Note: the PDK is modified. The flow below ran on IHP SG13G2 with a modified .lib file, in which the cells' delays, pin capacitances and power were randomly rescaled. The results are therefore not those of the original IHP SG13G2. The other PDK files (.lef, .gds, wire RC) are unchanged.

<file path="src/rtl/multicycle_control.sv">
// Multi-cycle control FSM for the processor datapath.
// Steps each instruction through IF/ID/EX/MEM/WB and drives the datapath
// control lines as Moore outputs decoded from the current state and the IR.
// It also counts retired instructions and keeps a sticky illegal-opcode flag.
module multicycle_control #(
  parameter int CNT_W = 32
) (
  input  logic             Clk,
  input  logic             Reset,
  input  logic [31:0]      Instr,
  input  logic             ALU_zero,
  output logic             IR_LdEn,
  output logic             PC_Sel,
  output logic             PC_LdEn,
  output logic             RF_WrEn,
  output logic             RF_WrData_sel,
  output logic             RF_B_sel,
  output logic             ALU_Bin_sel,
  output logic [3:0]       ALU_func,
  output logic             Mem_WrEn,
  output logic             Illegal,
  output logic [2:0]       State,
  output logic [CNT_W-1:0] Instr_Count
);

  typedef enum logic [2:0] {
    S_IF  = 3'd0,
    S_ID  = 3'd1,
    S_EX  = 3'd2,
    S_MEM = 3'd3,
    S_WB  = 3'd4
  } state_t;

  typedef enum logic [2:0] {
    K_RTYPE,
    K_ALUI,
    K_LW,
    K_SW,
    K_B,
    K_BEQ,
    K_BNE,
    K_ILL
  } kind_t;

  state_t           state_q, state_d;
  logic             illegal_q;
  logic [CNT_W-1:0] cnt_q;

  kind_t            kind;
  logic [3:0]       dec_func;
  logic             dec_bin;
  logic             dec_rfb;

  // Register-field bits are consumed by the datapath, not by control.
  logic unused_instr_bits;
  assign unused_instr_bits = ^Instr[25:4];

  // Opcode decode: instruction class plus the ALU-side controls it needs.
  always_comb begin
    kind     = K_ILL;
    dec_func = 4'b0000;
    dec_bin  = 1'b0;
    dec_rfb  = 1'b0;
    unique case (Instr[31:26])
      6'b100000: begin kind = K_RTYPE; dec_func = Instr[3:0]; end
      6'b110000: begin kind = K_ALUI; dec_func = 4'b0000; dec_bin = 1'b1; end
      6'b110010: begin kind = K_ALUI; dec_func = 4'b0010; dec_bin = 1'b1; end
      6'b110011: begin kind = K_ALUI; dec_func = 4'b0011; dec_bin = 1'b1; end
      6'b111000: begin kind = K_ALUI; dec_func = 4'b0000; dec_bin = 1'b1; end
      6'b001111: begin kind = K_LW;   dec_func = 4'b0000; dec_bin = 1'b1; end
      6'b011111: begin
        kind = K_SW; dec_func = 4'b0000; dec_bin = 1'b1; dec_rfb = 1'b1;
      end
      6'b111111: begin kind = K_B; end
      6'b000000: begin kind = K_BEQ; dec_func = 4'b0001; dec_rfb = 1'b1; end
      6'b000001: begin kind = K_BNE; dec_func = 4'b0001; dec_rfb = 1'b1; end
      default:   begin kind = K_ILL; end
    endcase
  end

  // Next state and Moore outputs; everything held inactive while Reset is high.
  always_comb begin
    state_d       = state_q;
    IR_LdEn       = 1'b0;
    PC_Sel        = 1'b0;
    PC_LdEn       = 1'b0;
    RF_WrEn       = 1'b0;
    RF_WrData_sel = 1'b0;
    RF_B_sel      = 1'b0;
    ALU_Bin_sel   = 1'b0;
    ALU_func      = 4'b0000;
    Mem_WrEn      = 1'b0;
    if (!Reset) begin
      unique case (state_q)
        S_IF: begin
          IR_LdEn = 1'b1;
          state_d = S_ID;
        end
        S_ID: begin
          state_d = S_EX;
        end
        S_EX: begin
          ALU_func    = dec_func;
          ALU_Bin_sel = dec_bin;
          RF_B_sel    = dec_rfb;
          unique case (kind)
            K_RTYPE, K_ALUI: state_d = S_WB;
            K_LW, K_SW:      state_d = S_MEM;
            K_B: begin
              PC_Sel  = 1'b1;
              PC_LdEn = 1'b1;
              state_d = S_IF;
            end
            K_BEQ: begin
              PC_Sel  = ALU_zero;
              PC_LdEn = 1'b1;
              state_d = S_IF;
            end
            K_BNE: begin
              PC_Sel  = ~ALU_zero;
              PC_LdEn = 1'b1;
              state_d = S_IF;
            end
            default: begin
              // Unsupported opcode: skip it by falling through to PC+4.
              PC_LdEn = 1'b1;
              state_d = S_IF;
            end
          endcase
        end
        S_MEM: begin
          // ALU controls stay put so the memory address remains stable.
          ALU_func    = dec_func;
          ALU_Bin_sel = dec_bin;
          RF_B_sel    = dec_rfb;
          if (kind == K_SW) begin
            Mem_WrEn = 1'b1;
            RF_B_sel = 1'b1;
            PC_LdEn  = 1'b1;
            state_d  = S_IF;
          end else begin
            state_d = S_WB;
          end
        end
        S_WB: begin
          ALU_func      = dec_func;
          ALU_Bin_sel   = dec_bin;
          RF_B_sel      = dec_rfb;
          RF_WrEn       = 1'b1;
          RF_WrData_sel = (kind == K_LW);
          PC_LdEn       = 1'b1;
          state_d       = S_IF;
        end
        default: begin
          state_d = S_IF;
        end
      endcase
    end
  end

  // State register; asynchronous reset aborts any instruction in flight.
  always_ff @(posedge Clk or posedge Reset) begin
    if (Reset) state_q <= S_IF;
    else       state_q <= state_d;
  end

  // Sticky illegal-opcode flag, set when an unsupported opcode reaches EX.
  always_ff @(posedge Clk or posedge Reset) begin
    if (Reset)                                    illegal_q <= 1'b0;
    else if (state_q == S_EX && kind == K_ILL)    illegal_q <= 1'b1;
  end

  // Retired-instruction counter: one tick per PC load, wrapping naturally.
  always_ff @(posedge Clk or posedge Reset) begin
    if (Reset)        cnt_q <= '0;
    else if (PC_LdEn) cnt_q <= cnt_q + {{(CNT_W-1){1'b0}}, 1'b1};
  end

  assign State       = state_q;
  assign Illegal     = illegal_q;
  assign Instr_Count = cnt_q;

endmodule

</file>
<file path="config.mk">
export PLATFORM = ihp-sg13g2
export DESIGN_NAME = multicycle_control
export DESIGN_NICKNAME = d
export VERILOG_FILES = /design/src/rtl/multicycle_control.sv
export SDC_FILE = /design/constraint.sdc
export NUM_CORES = 1
export LEC_CHECK = 0
export BUFFER_PORTS_ARGS = -buffer_cell sg13g2_buf_2
export CAP_MARGIN = 10
export CORE_ASPECT_RATIO = 0.6
export CORE_MARGIN = 35
export CORE_UTILIZATION = 50
export CTS_CLUSTER_SIZE = 5
export DETAILED_ROUTE_END_ITERATION = 12
export HOLD_SLACK_MARGIN = 0.15
export LIB_FILES = /design/modified/sg13g2_stdcell_typ_1p20V_25C.lib
export PLACE_DENSITY = 0.82
export SLEW_MARGIN = 10
export SYNTH_ARGS = -nofsm -noshare
export SYNTH_HDL_FRONTEND = slang
export SYNTH_SLANG_ARGS = --single-unit
export TNS_END_PERCENT = 20
</file>
<file path="constraint.sdc">
create_clock -name Clk -period 2.01 [get_ports Clk]
set_input_delay 0.201 -clock Clk [delete_from_list [all_inputs] [get_ports Clk]]
set_output_delay 0.201 -clock Clk [all_outputs]
set_load 0.005 [all_outputs]
</file>
<file path="ihp-sg13g2_excerpts/config.mk">
# Excerpt of ihp-sg13g2/config.mk
# A value set with ?= is a default, which the design's own settings replace.
export DONT_USE_CELLS += \
sg13g2_lgcp_1 \
sg13g2_sighold \
sg13g2_slgcp_1 \
sg13g2_dfrbp_2
export IO_PLACER_V ?= Metal2
export IO_PLACER_H ?= Metal3
export MIN_ROUTING_LAYER    ?= Metal2
export MAX_ROUTING_LAYER    ?= Metal5
</file>
<file path="ihp-sg13g2_excerpts/tech.lef">
# Excerpt of ihp-sg13g2/lef/sg13g2_tech.lef
LAYER Metal1
  TYPE ROUTING ;
  DIRECTION HORIZONTAL ;
  PITCH 0.42 ;
  WIDTH 0.16 ;
END Metal1
LAYER Metal2
  TYPE ROUTING ;
  DIRECTION VERTICAL ;
  PITCH 0.48 ;
  WIDTH 0.20 ;
END Metal2
LAYER Metal3
  TYPE ROUTING ;
  DIRECTION HORIZONTAL ;
  PITCH 0.42 ;
  WIDTH 0.20 ;
END Metal3
LAYER Metal4
  TYPE ROUTING ;
  DIRECTION VERTICAL ;
  PITCH 0.48 ;
  WIDTH 0.20 ;
END Metal4
LAYER Metal5
  TYPE ROUTING ;
  DIRECTION HORIZONTAL ;
  PITCH 0.42 ;
  WIDTH 0.20 ;
END Metal5
# Excerpt of ihp-sg13g2/lef/sg13g2_stdcell.lef
SITE CoreSite
  CLASS CORE ;
  SIZE 0.48 BY 3.78 ;
END CoreSite
</file>
<file path="ihp-sg13g2_excerpts/setRC.tcl">
# Excerpt of ihp-sg13g2/setRC.tcl
# kohm/um and pF/um, for estimates until the routed wires are extracted.
set_layer_rc -layer Metal2 -resistance 2.53519E-03 -capacitance 1.69121E-04
set_layer_rc -layer Metal3 -resistance 1.54329E-03 -capacitance 1.82832E-04
set_layer_rc -layer Metal4 -resistance 6.31424E-04 -capacitance 1.66454E-04
set_layer_rc -layer Metal5 -resistance 6.84051E-04 -capacitance 8.57431E-05
set_wire_rc -signal -resistance 2.07259E-03 -capacitance 1.73072E-04
set_wire_rc -clock -resistance 2.48603E-03 -capacitance 1.44812E-04
</file>
<file path="ihp-sg13g2_excerpts/modified/cells.lib">
/* Modified .lib (not the original IHP SG13G2 values) */
/* Excerpt of the modified library that the flow read. It holds, for a selection of cell families,
   the type with the most instances after synthesis of run 1. Some cells of the worst setup path
   after synthesis of run 1 are included. Some of that path's arcs have their delay table, with only
   the index points near the path's slews and loads. Of an arc's conditions, only those that set its
   delay on the path are kept. The other tables are samples, cut to their first index points.
   Everything else is left out. */
/* /design/modified/sg13g2_stdcell_typ_1p20V_25C.lib (modified) */
library (sg13g2_stdcell_typ_1p20V_25C) {
  delay_model : table_lookup;
  capacitive_load_unit (1,pf);
  leakage_power_unit : "1pW";
  time_unit : "1ns";
  voltage_unit : "1V";
  input_threshold_pct_fall : 50;
  input_threshold_pct_rise : 50;
  nom_voltage : 1.2;
  output_threshold_pct_fall : 50;
  output_threshold_pct_rise : 50;
  slew_lower_threshold_pct_fall : 20;
  slew_lower_threshold_pct_rise : 20;
  slew_upper_threshold_pct_fall : 80;
  slew_upper_threshold_pct_rise : 80;
  power_lut_template (POWER_7x7ds1) {
    variable_1 : input_transition_time;
    variable_2 : total_output_net_capacitance;
  }
  lu_table_template (TIMING_DELAY_7x7ds1) {
    variable_1 : input_net_transition;
    variable_2 : total_output_net_capacitance;
  }
  power_lut_template (passive_POWER_7x1ds1) {
    variable_1 : input_transition_time;
  }
  cell (sg13g2_a21oi_1) {
    area : 9.072;
    cell_leakage_power : 208.348;
    pin (Y) {
      direction : "output";
      function : "!((A1*A2)+B1)";
      max_capacitance : 0.3;
      timing () {
        related_pin : "A1";
        timing_sense : negative_unate;
        timing_type : combinational;
        cell_rise (TIMING_DELAY_7x7ds1) {
          index_1 ("0.0186, 0.0966");
          index_2 ("0.001, 0.0234");
          values ( \
            "0.0337753, 0.128666", \
            "0.0523064, 0.152037" \
          );
        }
      }
    }
    pin (A1) {
      direction : "input";
      capacitance : 0.00424963;
    }
    pin (A2) {
      direction : "input";
      capacitance : 0.00429978;
    }
    pin (B1) {
      direction : "input";
      capacitance : 0.00405839;
    }
  }
  cell (sg13g2_and3_1) {
    area : 12.7008;
    cell_leakage_power : 196.527;
    pin (X) {
      direction : "output";
      function : "(A*B*C)";
      max_capacitance : 0.3;
      timing () {
        related_pin : "A";
        timing_sense : positive_unate;
        timing_type : combinational;
        cell_rise (TIMING_DELAY_7x7ds1) {
          index_1 ("0.0186, 0.0966");
          index_2 ("0.001, 0.0234, 0.039");
          values ( \
            "0.0593343, 0.109235, 0.138251", \
            "0.080322, 0.13056, 0.159766" \
          );
        }
      }
    }
    pin (A) {
      direction : "input";
      capacitance : 0.00299215;
    }
    pin (B) {
      direction : "input";
      capacitance : 0.002967;
    }
    pin (C) {
      direction : "input";
      capacitance : 0.00297653;
    }
  }
  cell (sg13g2_buf_1) {
    area : 7.2576;
    cell_leakage_power : 134.587;
    pin (X) {
      direction : "output";
      function : "A";
      max_capacitance : 0.3;
      timing () {
        related_pin : "A";
        timing_sense : positive_unate;
        timing_type : combinational;
        cell_rise (TIMING_DELAY_7x7ds1) {
          index_1 ("0.0186, 0.0966");
          index_2 ("0.001, 0.0234");
          values ( \
            "0.0342936, 0.0795673", \
            "0.0572523, 0.102967" \
          );
        }
      }
    }
    pin (A) {
      direction : "input";
      capacitance : 0.00312348;
    }
  }
  cell (sg13g2_dfrbpq_1) {
    area : 48.9888;
    cell_leakage_power : 1056.77;
    pin (Q) {
      direction : "output";
      function : "IQ";
      max_capacitance : 0.3;
      timing () {
        related_pin : "CLK";
        timing_sense : non_unate;
        timing_type : rising_edge;
        cell_rise (TIMING_DELAY_7x7ds1) {
          index_1 ("0.0186, 0.0966");
          index_2 ("0.001, 0.0234");
          values ( \
            "0.179759, 0.254789", \
            "0.222965, 0.298657" \
          );
        }
      }
    }
    pin (CLK) {
      direction : "input";
      capacitance : 0.00376676;
      internal_power () {
        rise_power (passive_POWER_7x1ds1) {
          index_1 ("0.0186, 0.0966, 0.174");
          values ( \
            "0.0102735, 0.00991427, 0.00993882" \
          );
        }
      }
    }
    pin (D) {
      direction : "input";
      capacitance : 0.00193068;
    }
    pin (RESET_B) {
      direction : "input";
      capacitance : 0.00691786;
    }
    ff (IQ,IQN) {
      clear : "RESET_B'";
      clocked_on : "CLK";
      next_state : "D";
    }
  }
  cell (sg13g2_inv_1) {
    area : 5.4432;
    cell_leakage_power : 105.215;
    pin (Y) {
      direction : "output";
      function : "!(A)";
      max_capacitance : 0.3;
      timing () {
        related_pin : "A";
        timing_sense : negative_unate;
        timing_type : combinational;
        cell_rise (TIMING_DELAY_7x7ds1) {
          index_1 ("0.0186, 0.0966, 0.174");
          index_2 ("0.18, 0.3");
          values ( \
            "0.398993, 0.654109", \
            "0.433932, 0.688542", \
            "0.465788, 0.721197" \
          );
        }
      }
    }
    pin (A) {
      direction : "input";
      capacitance : 0.00344094;
    }
  }
  cell (sg13g2_mux2_1) {
    area : 18.144;
    cell_leakage_power : 406.459;
    pin (X) {
      direction : "output";
      function : "(!S*A0)+(S*A1)";
      max_capacitance : 0.3;
      timing () {
        related_pin : "A0";
        timing_sense : positive_unate;
        timing_type : combinational;
        cell_rise (TIMING_DELAY_7x7ds1) {
          index_1 ("0.0186, 0.0966, 0.174");
          index_2 ("0.001, 0.0234, 0.039");
          values ( \
            "0.0629876, 0.119291, 0.154682", \
            "0.0913016, 0.14787, 0.183338", \
            "0.110569, 0.16785, 0.203431" \
          );
        }
      }
    }
    pin (A0) {
      direction : "input";
      capacitance : 0.00319763;
    }
    pin (A1) {
      direction : "input";
      capacitance : 0.0033173;
    }
    pin (S) {
      direction : "input";
      capacitance : 0.00580786;
    }
  }
  cell (sg13g2_nand2b_1) {
    area : 9.072;
    pin (Y) {
      direction : "output";
      function : "!(!A_N*B)";
      max_capacitance : 0.3;
      timing () {
        related_pin : "B";
        timing_sense : negative_unate;
        timing_type : combinational;
        cell_fall (TIMING_DELAY_7x7ds1) {
          index_1 ("0.6408, 1.263");
          index_2 ("0.001, 0.0234, 0.039");
          values ( \
            "0.130763, 0.362184, 0.46572", \
            "0.169499, 0.492147, 0.62746" \
          );
        }
      }
    }
    pin (A_N) {
      direction : "input";
      capacitance : 0.00251124;
    }
    pin (B) {
      direction : "input";
      capacitance : 0.00338841;
    }
  }
  cell (sg13g2_nand3_1) {
    area : 9.072;
    cell_leakage_power : 175.241;
    pin (Y) {
      direction : "output";
      function : "!(A*B*C)";
      max_capacitance : 0.3;
      internal_power () {
        related_pin : "C";
        rise_power (POWER_7x7ds1) {
          index_1 ("0.0186, 0.0966, 0.174");
          index_2 ("0.001, 0.0234");
          values ( \
            "0.00144359, 0.00145091", \
            "0.00131327, 0.00138541", \
            "0.00135003, 0.00135079" \
          );
        }
      }
    }
    pin (A) {
      direction : "input";
      capacitance : 0.00322534;
    }
    pin (B) {
      direction : "input";
      capacitance : 0.00337063;
    }
    pin (C) {
      direction : "input";
      capacitance : 0.00333667;
    }
  }
  cell (sg13g2_nor2_1) {
    area : 7.2576;
    cell_leakage_power : 145.116;
    pin (Y) {
      direction : "output";
      function : "!(A+B)";
      max_capacitance : 0.3;
    }
    pin (A) {
      direction : "input";
      capacitance : 0.00328393;
    }
    pin (B) {
      direction : "input";
      capacitance : 0.00315258;
    }
  }
  cell (sg13g2_nor3_1) {
    area : 9.072;
    pin (Y) {
      direction : "output";
      function : "!(A+B+C)";
      max_capacitance : 0.3;
      timing () {
        related_pin : "B";
        timing_sense : negative_unate;
        timing_type : combinational;
        cell_rise (TIMING_DELAY_7x7ds1) {
          index_1 ("0.0966, 0.174, 0.3294");
          index_2 ("0.001, 0.0234");
          values ( \
            "0.0627139, 0.194281", \
            "0.0730749, 0.211336", \
            "0.0867367, 0.243897" \
          );
        }
      }
    }
    pin (A) {
      direction : "input";
      capacitance : 0.00325186;
    }
    pin (B) {
      direction : "input";
      capacitance : 0.00326404;
    }
    pin (C) {
      direction : "input";
      capacitance : 0.00313066;
    }
  }
  cell (sg13g2_o21ai_1) {
    area : 9.072;
    cell_leakage_power : 165.898;
    pin (Y) {
      direction : "output";
      function : "!((A1+A2)*B1)";
      max_capacitance : 0.3;
      timing () {
        related_pin : "A1";
        timing_sense : negative_unate;
        timing_type : combinational;
        cell_rise (TIMING_DELAY_7x7ds1) {
          index_1 ("0.0186, 0.0966");
          index_2 ("0.001, 0.0234, 0.039");
          values ( \
            "0.0401049, 0.134176, 0.19859", \
            "0.057209, 0.153619, 0.218203" \
          );
        }
      }
    }
    pin (A1) {
      direction : "input";
      capacitance : 0.00458531;
    }
    pin (A2) {
      direction : "input";
      capacitance : 0.00454322;
    }
    pin (B1) {
      direction : "input";
      capacitance : 0.0043651;
    }
  }
  cell (sg13g2_or4_1) {
    area : 14.5152;
    cell_leakage_power : 173.753;
    pin (X) {
      direction : "output";
      function : "(A+B+C+D)";
      max_capacitance : 0.3;
      timing () {
        related_pin : "A";
        timing_sense : positive_unate;
        timing_type : combinational;
        cell_rise (TIMING_DELAY_7x7ds1) {
          index_1 ("0.0186, 0.0966, 0.174");
          index_2 ("0.001, 0.0234");
          values ( \
            "0.041881, 0.0850584", \
            "0.0685906, 0.111673", \
            "0.0870474, 0.130896" \
          );
        }
      }
    }
    pin (A) {
      direction : "input";
      capacitance : 0.00261373;
    }
    pin (B) {
      direction : "input";
      capacitance : 0.00252212;
    }
    pin (C) {
      direction : "input";
      capacitance : 0.00248903;
    }
    pin (D) {
      direction : "input";
      capacitance : 0.00240611;
    }
  }
  cell (sg13g2_xnor2_1) {
    area : 14.5152;
    cell_leakage_power : 334.999;
    pin (Y) {
      direction : "output";
      function : "!(A^B)";
      max_capacitance : 0.3;
      internal_power () {
        related_pin : "B";
        rise_power (POWER_7x7ds1) {
          index_1 ("0.0186, 0.0966");
          index_2 ("0.001, 0.0234");
          values ( \
            "0.00676146, 0.00673336", \
            "0.00647485, 0.00660885" \
          );
        }
      }
    }
    pin (A) {
      direction : "input";
      capacitance : 0.0053407;
    }
    pin (B) {
      direction : "input";
      capacitance : 0.00483389;
    }
  }
  cell (sg13g2_xor2_1) {
    area : 14.5152;
    pin (X) {
      direction : "output";
      function : "(A^B)";
      max_capacitance : 0.3;
      timing () {
        related_pin : "B";
        timing_sense : positive_unate;
        timing_type : combinational;
        when : "!A";
        cell_rise (TIMING_DELAY_7x7ds1) {
          index_1 ("0.0186, 0.0966");
          index_2 ("0.001, 0.0234, 0.039");
          values ( \
            "0.0786017, 0.213514, 0.306828", \
            "0.111485, 0.248678, 0.342782" \
          );
        }
      }
    }
    pin (A) {
      direction : "input";
      capacitance : 0.00545801;
    }
    pin (B) {
      direction : "input";
      capacitance : 0.00487883;
    }
  }
}
</file>
# results with the modified .lib
Word-level counts from Yosys, hierarchy flattened
Index checks and enable logic that the tools add are counted.
{"block": "op_classes", "n_reduce_logical": 13, "bitwise_logic": 1, "n_mux": 29, "n_eq_ne": 20, "n_addsub": 1}
{"op": "$eq A6 B6 Y1 const B", "count": 6}
{"op": "$add A32 B1 Y32 const B", "count": 1}
{"op": "$pmux W3 S7", "count": 1}
{"op": "$mux W1", "count": 19}
{"op": "$pmux W4 S4", "count": 1}
{"op": "$eq A3 B3 Y1 const B", "count": 5}
{"op": "$eq A3 B2 Y1 const B", "count": 4}
{"op": "$pmux W3 S4", "count": 1}
{"op": "$mux W4", "count": 2}
{"op": "$reduce_or A2 Y1", "count": 4}
{"op": "$reduce_or A4 Y1", "count": 2}
{"op": "$eq A3 B1 Y1 const B", "count": 2}
{"op": "$eq A6 B1 Y1 const B", "count": 1}
{"op": "$eq A6 B4 Y1 const B", "count": 1}
{"op": "$eq A6 B5 Y1 const B", "count": 1}
{"op": "$logic_not A3 Y1", "count": 2}
{"op": "$logic_not A6 Y1", "count": 1}
{"op": "$pmux W1 S3", "count": 2}
{"op": "$pmux W3 S2", "count": 1}
{"op": "$reduce_or A3 Y1", "count": 2}
{"op": "$reduce_or A6 Y1", "count": 1}
{"op": "$mux W3", "count": 1}
{"op": "$pmux W1 S2", "count": 1}
{"op": "$logic_and A1 B1 Y1", "count": 1}
{"op": "$not A1 Y1", "count": 1}
{"block": "word_totals", "input_bits": 35, "out_inout_bits": 48, "regBits": 36, "elab_cells": 67}

Depth between registers and ports, before layout
Gate-level depths: netlist of run 1.
{"block": "depth", "word_depth": 8, "ltp_mapped": 7}

Worst setup path before layout of run 1
Ideal clock, no wire load.
{"block": "synth_path", "path_kind": "input to register", "from": "input Reset", "to": "register cnt_q[18] (netlist: Instr_Count[18])", "path_slack_ns": 0.604, "path_stages": 4, "required_time_ns": 1.865, "arrival_time_ns": 1.261, "setup_time_ns": 0.145, "path_cell_list": "inv_1 -> nand2b_1 -> nor3_1 -> xor2_1"}
{"block": "synth_between", "elab_chain_cells": 1}
{"item": "start, declared", "line_no": "9", "source": "input logic Reset,"}
{"item": "$mux W1", "line_no": "93", "source": "if (!Reset) begin"}
{"item": "end signal, assigned", "line_no": "176", "source": "else if (PC_LdEn) cnt_q <= cnt_q + {{(CNT_W-1){1'b0}}, 1'b1};"}
{"item": "end, declared", "line_no": "47", "source": "logic [CNT_W-1:0] cnt_q;"}
No other way between the ends.
A chain may end at the register's enable or synchronous reset.

Final worst setup path of run 1
{"block": "layout_path", "from": "register cnt_q[3] (netlist: Instr_Count[3])", "to": "register cnt_q[28] (netlist: Instr_Count[28])"}
{"block": "layout_between", "elab_chain_cells": 1}
{"item": "$add A32 B1 Y32", "line_no": "176"}
No other way between the ends.

Use of the excerpt's cells after synthesis of run 1
{"cell_type": "dfrbpq_1", "count": 36, "total_area_um2": 1763.6}
{"cell_type": "xnor2_1", "count": 18, "total_area_um2": 261.3}
{"cell_type": "xor2_1", "count": 15, "total_area_um2": 217.7}
{"cell_type": "nand3_1", "count": 15, "total_area_um2": 136.1}
{"cell_type": "nor2_1", "count": 14, "total_area_um2": 101.6}
{"cell_type": "nor3_1", "count": 13, "total_area_um2": 117.9}
{"cell_type": "inv_1", "count": 13, "total_area_um2": 70.8}
{"cell_type": "a21oi_1", "count": 6, "total_area_um2": 54.4}
{"cell_type": "nand2b_1", "count": 5, "total_area_um2": 45.4}
{"cell_type": "o21ai_1", "count": 4, "total_area_um2": 36.3}
{"cell_type": "buf_1", "count": 4, "total_area_um2": 29.0}
{"cell_type": "and3_1", "count": 3, "total_area_um2": 38.1}
{"cell_type": "or4_1", "count": 2, "total_area_um2": 29.0}
{"cell_type": "mux2_1", "count": 1, "total_area_um2": 18.1}
{"cell_type": "other types (13)", "count": 54, "total_area_um2": 564.2}
{"cell_type": "all cells", "count": 203, "total_area_um2": 3483.6}

Worst setup path after synthesis of run 1, arc by arc
Ideal clock, no wire load.
{"block": "synth_launch", "path_kind": "input to register", "port_arrival_ns": 0.2010}
{"cell_type": "inv_1", "arc": "A to Y", "edges": "fall to rise", "input_transition_ns": 0.0000, "fanout": 41, "load_cap_pF": 0.2666, "arc_delay_ns": 0.5750}
{"cell_type": "nand2b_1", "arc": "B to Y", "edges": "rise to fall", "input_transition_ns": 0.8298, "fanout": 4, "load_cap_pF": 0.0124, "arc_delay_ns": 0.2749}
{"cell_type": "nor3_1", "arc": "B to Y", "edges": "fall to rise", "input_transition_ns": 0.2030, "fanout": 1, "load_cap_pF": 0.0050, "arc_delay_ns": 0.1007}
{"cell_type": "xor2_1", "arc": "B to X", "edges": "rise to rise", "input_transition_ns": 0.0786, "fanout": 1, "load_cap_pF": 0.0019, "arc_delay_ns": 0.1095}
{"block": "synth_path_end", "arrival_time_ns": 1.2610, "required_time_ns": 1.8654, "path_slack_ns": 0.6045}

# results with the modified .lib
==> key figures, run 1 <==
Place
  • GPL Wtd Cong: roughly 0.52
  • Port bufs: 60
  • # placed instances: 270
  • Pre-CTS setup slack: a little under 0.5 ns
  • Dpl hpwl: ~6800 um

Routing
  • WL per Instance: roughly 29 um
  • Final wirelength: 8220 um
  • Metal4 WL: ~150 um
  • Initial DRC Count: 85
  • Total number of vias: 1720
  • Post-route ant nets: 0
  • Drc violations: 0
  • Via density: approximately 6
  • Wire length on Metal3: around 3600 um
  • Wire length on Metal2: around 4500 um
  • Highest metal used: Metal4
  • Detailed Routing Iterations Pass 1: 4

Critical path
  • CP max stage delay: about 0.29 ns
  • Buf/Inv on CP: 1
  • Cell breakdown of the critical path: nand3_1 > nor4_2 > nand4_1 > buf_1 > nor4_1 > xnor2_1
  • CP max stage cell: nand3_1
  • CP Max Fanout: 8
  • Data required, critical path: between 2 and 2.5 ns
  • Setup crit end kind: register
  • Critical Setup Path Class: register to register
  • CP arrival: 1.51 ns
  • CP Launch Type: register
  • Top delay family on crit path: simple AND/OR/NAND/NOR gates

Synth
  • Post-synth cell types: 27
  • Syn Nets: ~240
  • Sequential area share after synthesis: around 50%
  • Avg Cell Area, Syn: 17.2 um2
  • Yosys warns: 1
  • Synthesized area: about 3500 um2
  • Synthesized flop and latch total: 36
  • Synth Instances: between 200 and 250

Clock tree
  • Inserted Clock Buffers: 9
  • CTS tree: built
  • Setup Buffers After CTS: 0
  • Worst-Skew Late Latency: ~0.16 ns
  • H-tree depth: 3
  • Clock tree buffer depth: 2
  • Clock sink count: 36
  • Post-CTS resize count: 0
  • Clock transition at path regs: roughly 0.03 ns
  • Root Buffer: buf_4
  • Hold-fix buffers at CTS: 0

Final layout
  • Layout cell share with drive strength beyond 1: 26.9%
  • Synthesis-to-finish area growth: 21.6%
  • Nets@finish: about 320
  • Layout Cells excl Fill: about 280
  • # diodes: 0
  • Final core occ: between 60% and 70%

Power and ir drop
  • Overall Power: 1.77 mW
  • Peak VDD IR: 0.00501 V
  • Power Density: between 400 and 500 nW/um2
  • Leakage: between 200 and 250 nW

STA
  • Post-route setup TNS: 0 ns
  • RSZ-0062 raised after global routing: false
  • Clock skew: roughly 0.0046 ns
  • F_max: between 600 and 700 MHz
  • Endpoints failing setup: 0
  • Final Critical Period: approximately 1.5 ns
  • Max-fanout violation count: 0
  • Final slew viol count: 0
  • Hold violation count in the final report: 0
  • Slew margin rel.: roughly nine tenths
  • Slew @ Worst Pin: approximately 0.3 ns
  • Final WS setup: approximately 0.5 ns
  • Crit share post-route: 74.7%

Floorplanning
  • Die Width: approximately 180 um
  • Ports: between 80 and 90
  • Initial Util: roughly 54%
  • Row cnt: 16
  • Die Area: 23900 um2
  • Die height: approximately 130 um
  • Tap cell count: 0
  • Core area: between 6000 and 7000 um2

GRT
  • First-pass GRT wire length: roughly 12000 um
  • Initial antenna violation count: 0
  • Largest net degree at the start of global routing: 9
  • GRT Total Usage: under 10%
  • Vias in the first global route: about 1.8k
  • Grt ovf: 0

Hold path
  • Hold Crit Class: input port to register

Run
  • Max cap viols: 0

Outcome
  • Status: complete, no violations
-- layout by cell type (no fill, tap or decap) --
cell type and instances:
buf_2 64, dfrbpq_1 36, xnor2_1 18, nand3_1 15
xor2_1 15, nor2_1 14, inv_1 13, nor3_1 13
nor4_1 13, buf_1 13, nand2_1 12, nand4_1 11
buf_4 9, a21oi_1 6, nand2b_1 5, o21ai_1 4
nor2b_1 4, a21o_1 3, and3_1 3, or4_1 2
nor3_2 2, a22oi_1 2, and2_1 2, mux2_1 1
nor4_2 1, or2_1 1, and4_1 1
-- power by group --
part / total, mW / internal (mW) / switching [mW]
Clock: 0.355 / 0.150 / 0.204
Combinational: 0.349 / 0.118 / 0.231
Sequential: 1.07 / 0.998 / 0.0709
-- cell usage after synthesis, drive strengths merged --
cell,instances,area (um2)
a21o,3,38.1
a21oi,6,54.4
a22oi,2,21.7
and2,2,18.1
and3,3,38.1
and4,1,14.5
buf,6,52.6
dfrbpq,36,1760
inv,13,70.8
mux2,1,18.1
nand2,12,87.1
nand2b,5,45.4
nand3,15,136
nand4,11,120
nor2,14,102
nor2b,4,36.3
nor3,15,151
nor4,14,163
o21ai,4,36.3
or2,1,9.07
or4,2,29.0
xnor2,18,261
xor2,15,218
-- worst register-to-register path, stage delays in order, from the launching register on --
cell and delay, ns:
dfrbpq_1 0.27, nand3_1 0.29, nor4_2 0.21, nand4_1 0.21, buf_1 0.12, nor4_1 0.12
xnor2_1 0.13
-- flip-flops by register name, indices dropped and copies added, names as in the netlist --
| register | flops |
|---|---|
| State | 3 |
| Instr_Count | 32 |
| Illegal | 1 |
-- layer usage --
layer / track usage (%) / up-vias
Metal1: - / 896
Metal2: 11.8 / 787
Metal3: 7.43 / 37
Metal4: 0 / 0
Metal5: 0 / -
-- cell type report --
| type | count | area, um2 |
|---|---|---|
| flip-flops and latches | 36 | 1760 |
| inverters | 13 | 70.8 |
| multi-input cells | 148 | 1600 |
| repair buffers | 73 | 639 |
| fillers | 329 | 2270 |
| clock buffers | 13 | 167 |
-- kinds of logic after synthesis --
kind of cell              share of synthesized area (%)
xor gates and xnor gates                           13.8
muxes                                             0.521
AOI/OAI and AO/OA                                  4.32
and+or+nand+nor                                    27.2
buffers and inverters                              3.54
DFF                                                50.6
-- stage by stage --
step           instance area (um2)  hold slack [ns]
2_1_floorplan                 3480            0.287
3_5_place_dp                  4070            0.294
5_1_grt                       4240            0.228
4_1_cts                       4240            0.220
6_report                      4240            0.228
3_3_place_gp                  4070            0.293
-- path summary, 6_finish.rpt --
check | end | start | slack [ns] | cells past startpoint
max in group asynchronous | Instr_Count[7]$_DFFE_PP0P_ | Reset | 1.09 | 5
setup / recovery | Instr_Count[28]$_DFFE_PP0P_ | Instr_Count[3]$_DFFE_PP0P_ | 0.51 | 6
hold reg to reg | Illegal$_DFFE_PP0P_ | Illegal$_DFFE_PP0P_ | 0.30 | 1
setup reg to reg | Instr_Count[28]$_DFFE_PP0P_ | Instr_Count[3]$_DFFE_PP0P_ | 0.51 | 6
min in group asynchronous | Instr_Count[26]$_DFFE_PP0P_ | Reset | 0.50 | 3
hold / removal | State[1]$_DFFE_PP0N_ | Reset | 0.23 | 3
No activity file was read; power rests on OpenSTA's default activity.
==> inputs of run 2 (changes only) <==
- CORE_UTILIZATION: 50 -> 45
- PLACE_DENSITY: 0.82 -> 0.77
- clock period: 2.01 -> 1.31 ns (I/O delays scaled with it)
# results with the modified .lib
==> run 2 against run 1 <==
- critical path depth increased by 2
- maximum frequency is 19% higher
- sequential share of layout area down 1.9 points
==> key figures, run 2 (synthesis results as in run 1) <==
Outcome
  • Status: complete, no violations (unchanged)

Floorplanning
  • Tap cell count: 0 (unchanged)
  • Die Width: 184 um (was 178 um)
  • Ports: 83 (unchanged)
  • Row cnt: 17 (was 16)
  • Die height: 138 um (was 135 um)
  • Core area: 7280 um2 (was 6500 um2)
  • Initial Util: 47.9% (was 53.6%)
  • Die Area: 25400 um2 (was 23900 um2)

Hold path
  • Hold Crit Class: input port to register (unchanged)
  • Min-Delay Path Depth: 3 (unchanged)

Clock tree
  • Inserted Clock Buffers: 9 (unchanged)
  • Clock tree buffer depth: 2 (unchanged)
  • Root Buffer: buf_4 (unchanged)
  • CTS tree: built (unchanged)
  • H-tree depth: 3 (unchanged)
  • Clock sink count: 36 (unchanged)
  • Hold-fix buffers at CTS: 0 (unchanged)
  • Clock transition at path regs: 0.03 ns (about the same)
  • Worst-Skew Late Latency: 0.16 ns (about the same)

Final layout
  • Most common cell after layout, fill and taps aside: buf_2 (unchanged)
  • Nets@finish: 342 (was 316)
  • # diodes: 0 (unchanged)
  • Fill count: 394 (was 329)
  • Commonest non-fill, non-tap cells in the layout: buf_2, dfrbpq_1, buf_1, xnor2_1 (was buf_2, dfrbpq_1, xnor2_1, nand3_1, xor2_1)
  • Post-route design area: 4450 um2 (was 4240 um2)
  • Synthesis-to-finish area growth: 27.8% (was 21.6%)
  • Max reg flops: 32 (unchanged)
  • Layout cell share with drive strength beyond 1: 28.5% (was 26.9%)

Power and ir drop
  • Peak VDD IR: 0.00835 V (was 0.00501 V)
  • Power Density: 620 nW/um2 (was 418 nW/um2)
  • Leakage: 238 nW (was 202 nW)
  • Sw Share: 28.2% (was 28.6%)
  • Clock power frac: 19.3% (was 20.0%)
  • Sequential power share: 58.6% (was 60.3%)
  • Logic gate share of total power: 22.1% (was 19.7%)
  • Switching power total: 0.779 mW (was 0.506 mW)
  • P_int: 1.98 mW (was 1.27 mW)
  • Overall Power: 2.76 mW (was 1.77 mW)

Routing
  • Final wirelength: 8350 um (was 8220 um)
  • Via density: 5.66 (was 6.08)
  • WL per Instance: 27.0 um (was 29.0 um)
  • Initial DRC Count: 91 (was 85)
  • Post-route ant nets: 0 (unchanged)
  • Drc violations: 0 (unchanged)
  • Total number of vias: 1748 (was 1720)
  • Detailed Routing Iterations Pass 1: 4 (unchanged)

Critical path
  • Critical Setup Path Class: register to register (unchanged)
  • Data required, critical path: 1.31 ns (was 2.01 ns)
  • CP arrival: 1.27 ns (was 1.51 ns)
  • CP Launch Type: register (unchanged)
  • Reg2Reg Depth: 8 (was 6)
  • Setup crit end kind: register (unchanged)
  • CP Max Fanout: 8 (unchanged)

STA
  • Crit share post-route: 96.4% (was 74.7%)
  • Max-fanout violation count: 0 (unchanged)
  • Final slew viol count: 0 (unchanged)
  • WHS: 0.156 ns (was 0.228 ns)
  • Slew margin rel.: 91.8% (was 88.0%)
  • Endpoints failing setup: 0 (unchanged)
  • Final Critical Period: 1.26 ns (was 1.50 ns)
  • F_max: 792 MHz (was 666 MHz)
  • Post-route setup TNS: 0 ns (unchanged)
  • Slew @ Worst Pin: 0.205 ns (was 0.301 ns)
  • Hold violation count in the final report: 0 (unchanged)
  • Clock skew: 0.00410 ns (was 0.00455 ns)

Run
  • Max cap viols: 0 (unchanged)

GRT
  • GRT Total Usage: 4.31% (was 4.69%)
  • Gr busiest metal: Metal2 (unchanged)
  • Metal2 Use GR: 10.2% (was 11.8%)
  • Initial antenna violation count: 0 (unchanged)
  • Largest net degree at the start of global routing: 9 (unchanged)
  • Metal4 Use GR: 0% (unchanged)
  • Metal3 Resource Use GR: 7.33% (was 7.43%)
  • Grt ovf: 0 (unchanged)
  • First-pass GRT wire length: 12200 um (was 12300 um)
  • Vias in the first global route: 1804 (was 1770)

Place
  • Dpl hpwl: 6840 um (was 6780 um)
  • GPL Wtd Cong: 0.514 (was 0.516)
  • Port bufs: 60 (unchanged)
  • Post-DP Area: 4230 um2 (was 4070 um2)
## run 2: layout make-up
cell class              count  area [um2]  area share (%)
repair buffers             99         840            18.9
inverters                  13        72.6            1.63
clock buffers              13         167            3.75
multi-input cells         148        1610            36.1
flip-flops and latches     36        1770            39.7
## run 2: layer usage
metal,up-vias,wire [um]
Metal5,-,0
Metal4,0,179
Metal3,30,3660
Metal2,770,4510
Metal1,948,-
## run 2: final timing paths
path	to	startpoint	slack [ns]
setup / recovery	Instr_Count[28]$_DFFE_PP0P_	Instr_Count[8]$_DFFE_PP0P_	0.05
hold / removal	State[1]$_DFFE_PP0N_	Reset	0.16
setup reg to reg	Instr_Count[28]$_DFFE_PP0P_	Instr_Count[8]$_DFFE_PP0P_	0.05
hold reg to reg	Illegal$_DFFE_PP0P_	Illegal$_DFFE_PP0P_	0.31
max in group asynchronous	Instr_Count[8]$_DFFE_PP0P_	Reset	0.56
min in group asynchronous	Instr_Count[28]$_DFFE_PP0P_	Reset	0.46
## run 2: repair_timing
action / 4_1_cts / 5_1_grt
gates resized for setup: 0 / 5
setup buffers: 0 / 5
setup endpoints to repair: 0 / 11
## run 2: power groups by stage
stage | clock network, mW | registers [mW] | logic, mW
4_1_cts | 0.549 | 1.61 | 0.621
2_1_floorplan | 0 | 1.64 | 0.300
3_3_place_gp | 0 | 1.62 | 0.609
3_5_place_dp | 0 | 1.62 | 0.619
6_report | 0.534 | 1.62 | 0.610
5_1_grt | 0.588 | 1.63 | 0.695
## run 2: worst max-delay path, stage by stage, from the launching register on
cell	delay (ns)
dfrbpq_1	0.25
nand3_1	0.14
buf_2	0.08
nor4_2	0.10
nand4_1	0.12
buf_1	0.08
buf_2	0.08
nor4_1	0.13
xnor2_1	0.14
## run 2: stage by stage
step           std cells  util (%)  setup WS [ns]
2_1_floorplan        203         -         0.0226
3_3_place_gp         291      58.1         0.0756
3_5_place_dp         291      58.1         0.0149
4_1_cts              304      60.4        0.00408
5_1_grt              309      61.2        -0.0484
6_report             309      61.2         0.0471
==> inputs of run 3 (changes only) <==
- CTS_BUF_LIST: not set -> sg13g2_buf_16
# results with the modified .lib
==> run 3 against run 2 <==
- clock skew grew 0.00084 ns
- hold slack gained 0.046 ns
- register-to-register slack lost 0.03 ns
- total power grew 25%
- critical endpoint unchanged
==> key figures, run 3 (synthesis results as in run 1) <==
Clock tree
  • CTS tree: built (unchanged)
  • Clock tree buffer depth: 2 (unchanged)
  • Root Buffer: buf_16 (was buf_4)
  • Worst-Skew Late Latency: 0.12 ns (was 0.16 ns)
  • H-tree depth: 3 (unchanged)
  • Inserted Clock Buffers: 9 (unchanged)
  • Clock sink count: 36 (unchanged)
  • Clock transition at path regs: 0.02 ns (was 0.03 ns)

Critical path
  • Reg2Reg Depth: 8 (unchanged)
  • R2R Setup Slk: 0.01 ns (was 0.05 ns)
  • CP Max Fanout: 8 (unchanged)
  • Critical Setup Path Class: register to register (unchanged)
  • CP arrival: 1.25 ns (was 1.27 ns)
  • CP Launch Type: register (unchanged)
  • Setup crit end kind: register (unchanged)
  • Data required, critical path: 1.26 ns (was 1.31 ns)

Final layout
  • Nets@finish: 341 (was 342)
  • Most common cell after layout, fill and taps aside: buf_2 (unchanged)
  • # diodes: 0 (unchanged)
  • Layout Cells excl Fill: 308 (was 309)
  • Max reg flops: 32 (unchanged)
  • Layout cell share with drive strength beyond 1: 25.3% (was 28.5%)
  • Commonest non-fill, non-tap cells in the layout: buf_2, dfrbpq_1, buf_1, xnor2_1, inv_1 (was buf_2, dfrbpq_1, buf_1, xnor2_1)
  • Synthesis-to-finish area growth: 34.7% (was 27.8%)

STA
  • Endpoints failing setup: 0 (unchanged)
  • Final WS setup: 0.0125 ns (was 0.0471 ns)
  • Max-fanout violation count: 0 (unchanged)
  • Clock skew: 0.00494 ns (was 0.00410 ns)
  • Crit share post-route: 99.0% (was 96.4%)
  • Final slew viol count: 0 (unchanged)
  • Final Critical Period: 1.30 ns (was 1.26 ns)
  • Hold violation count in the final report: 0 (unchanged)
  • Slew @ Worst Pin: 0.211 ns (was 0.205 ns)
  • Slew margin rel.: 91.6% (was 91.8%)
  • F_max: 771 MHz (was 792 MHz)

Routing
  • Total number of vias: 1805 (was 1748)
  • Via density: 5.86 (was 5.66)
  • WL per Instance: 28.2 um (was 27.0 um)
  • Detailed Routing Iterations Pass 1: 4 (unchanged)
  • Post-route ant nets: 0 (unchanged)
  • Drc violations: 0 (unchanged)
  • Initial DRC Count: 100 (was 91)
  • Final wirelength: 8690 um (was 8350 um)

GRT
  • First-pass GRT wire length: 12500 um (was 12200 um)
  • Vias in the first global route: 1809 (was 1804)
  • Largest net degree at the start of global routing: 9 (unchanged)
  • GRT Total Usage: 4.46% (was 4.31%)
  • Initial antenna violation count: 0 (unchanged)
  • Grt ovf: 0 (unchanged)

Power and ir drop
  • Leakage: 235 nW (was 238 nW)
  • Power Density: 734 nW/um2 (was 620 nW/um2)
  • Peak VDD IR: 0.0149 V (was 0.00835 V)

Floorplanning
  • Row cnt: 17 (unchanged)
  • Tap cell count: 0 (unchanged)
  • Ports: 83 (unchanged)
  • Die Width: 184 um (unchanged)
  • Die height: 138 um (unchanged)
  • Initial Util: 47.9% (unchanged)
  • Die Area: 25400 um2 (unchanged)
  • Core area: 7280 um2 (unchanged)

Place
  • Port bufs: 60 (unchanged)
  • Pre-CTS setup slack: 0.0149 ns (unchanged)
  • # placed instances: 291 (unchanged)
  • GPL Wtd Cong: 0.514 (unchanged)
  • Dpl hpwl: 6840 um (unchanged)

Outcome
  • Status: complete, no violations (unchanged)

Hold path
  • Hold Crit Class: input port to register (unchanged)
  • Min-Delay Path Depth: 3 (unchanged)

Run
  • Max cap viols: 0 (unchanged)
-- run 3: changes by cell type in the layout (fill, tap and decap cells not counted), sizes merged --
cell / change
inv: +4
buf: -5
-- run 3: through the flow --
step / total power [mW] / util (%) / cell area (um2) / hold WS, ns / setup TNS, ns
detailed placement: 2.24 / 58.1 / 4230 / 0.303 / 0
floorplan: 1.94 / - / 3490 / 0.287 / 0
CTS: 3.48 / 64.0 / 4660 / 0.198 / 0
global route: 3.59 / 64.5 / 4690 / 0.225 / -0.143
finish: 3.45 / 64.5 / 4690 / 0.202 / 0
global placement: 2.23 / 58.1 / 4230 / 0.293 / 0
-- run 3: per-layer routing --
metal	vias to the layer above	track usage (%)	wire (um)
Metal5	-	0	0
Metal4	0	0	116
Metal1	950	-	-
Metal3	30	7.64	3770
Metal2	825	10.5	4800
-- run 3: area by class of cell --
class	count	area, um2
clock buffer	9	408
clock inverter	4	21.8
fill	368	2590
inverter	13	72.6
multi-input combinational	148	1600
sequential	36	1760
timing repair buffer	98	829
-- run 3: worst paths after layout --
path,endpoint,startpoint
worst max register to register,Instr_Count[28]$_DFFE_PP0P_,Instr_Count[5]$_DFFE_PP0P_
min in group asynchronous,Instr_Count[28]$_DFFE_PP0P_,Reset
max in group asynchronous,Instr_Count[20]$_DFFE_PP0P_,Reset
worst max-delay path,Instr_Count[28]$_DFFE_PP0P_,Instr_Count[5]$_DFFE_PP0P_
worst min register to register,Illegal$_DFFE_PP0P_,Illegal$_DFFE_PP0P_
worst min-delay path,State[1]$_DFFE_PP0N_,Reset
-- run 3: critical path: stages (launching register included) --
cell,delay (ns)
dfrbpq_1,0.23
nand3_1,0.14
buf_2,0.08
nor4_2,0.11
nand4_1,0.13
buf_1,0.08
buf_2,0.08
nor4_1,0.13
xnor2_1,0.14
-- run 3: report_power, final --
group,switching [mW],total (mW),internal (mW)
clock,0.470,1.21,0.745
combinational,0.402,0.616,0.213
sequential,0.0796,1.62,1.54
total,0.952,3.45,2.49
-- run 3: what timing repair did --
item	in CTS	in global routing
resized for setup	0	1
hold buffers	0	0
pin swaps	1	6
endpoints found under the setup margin	1	7
gates cloned	0	0
setup buffers	0	4
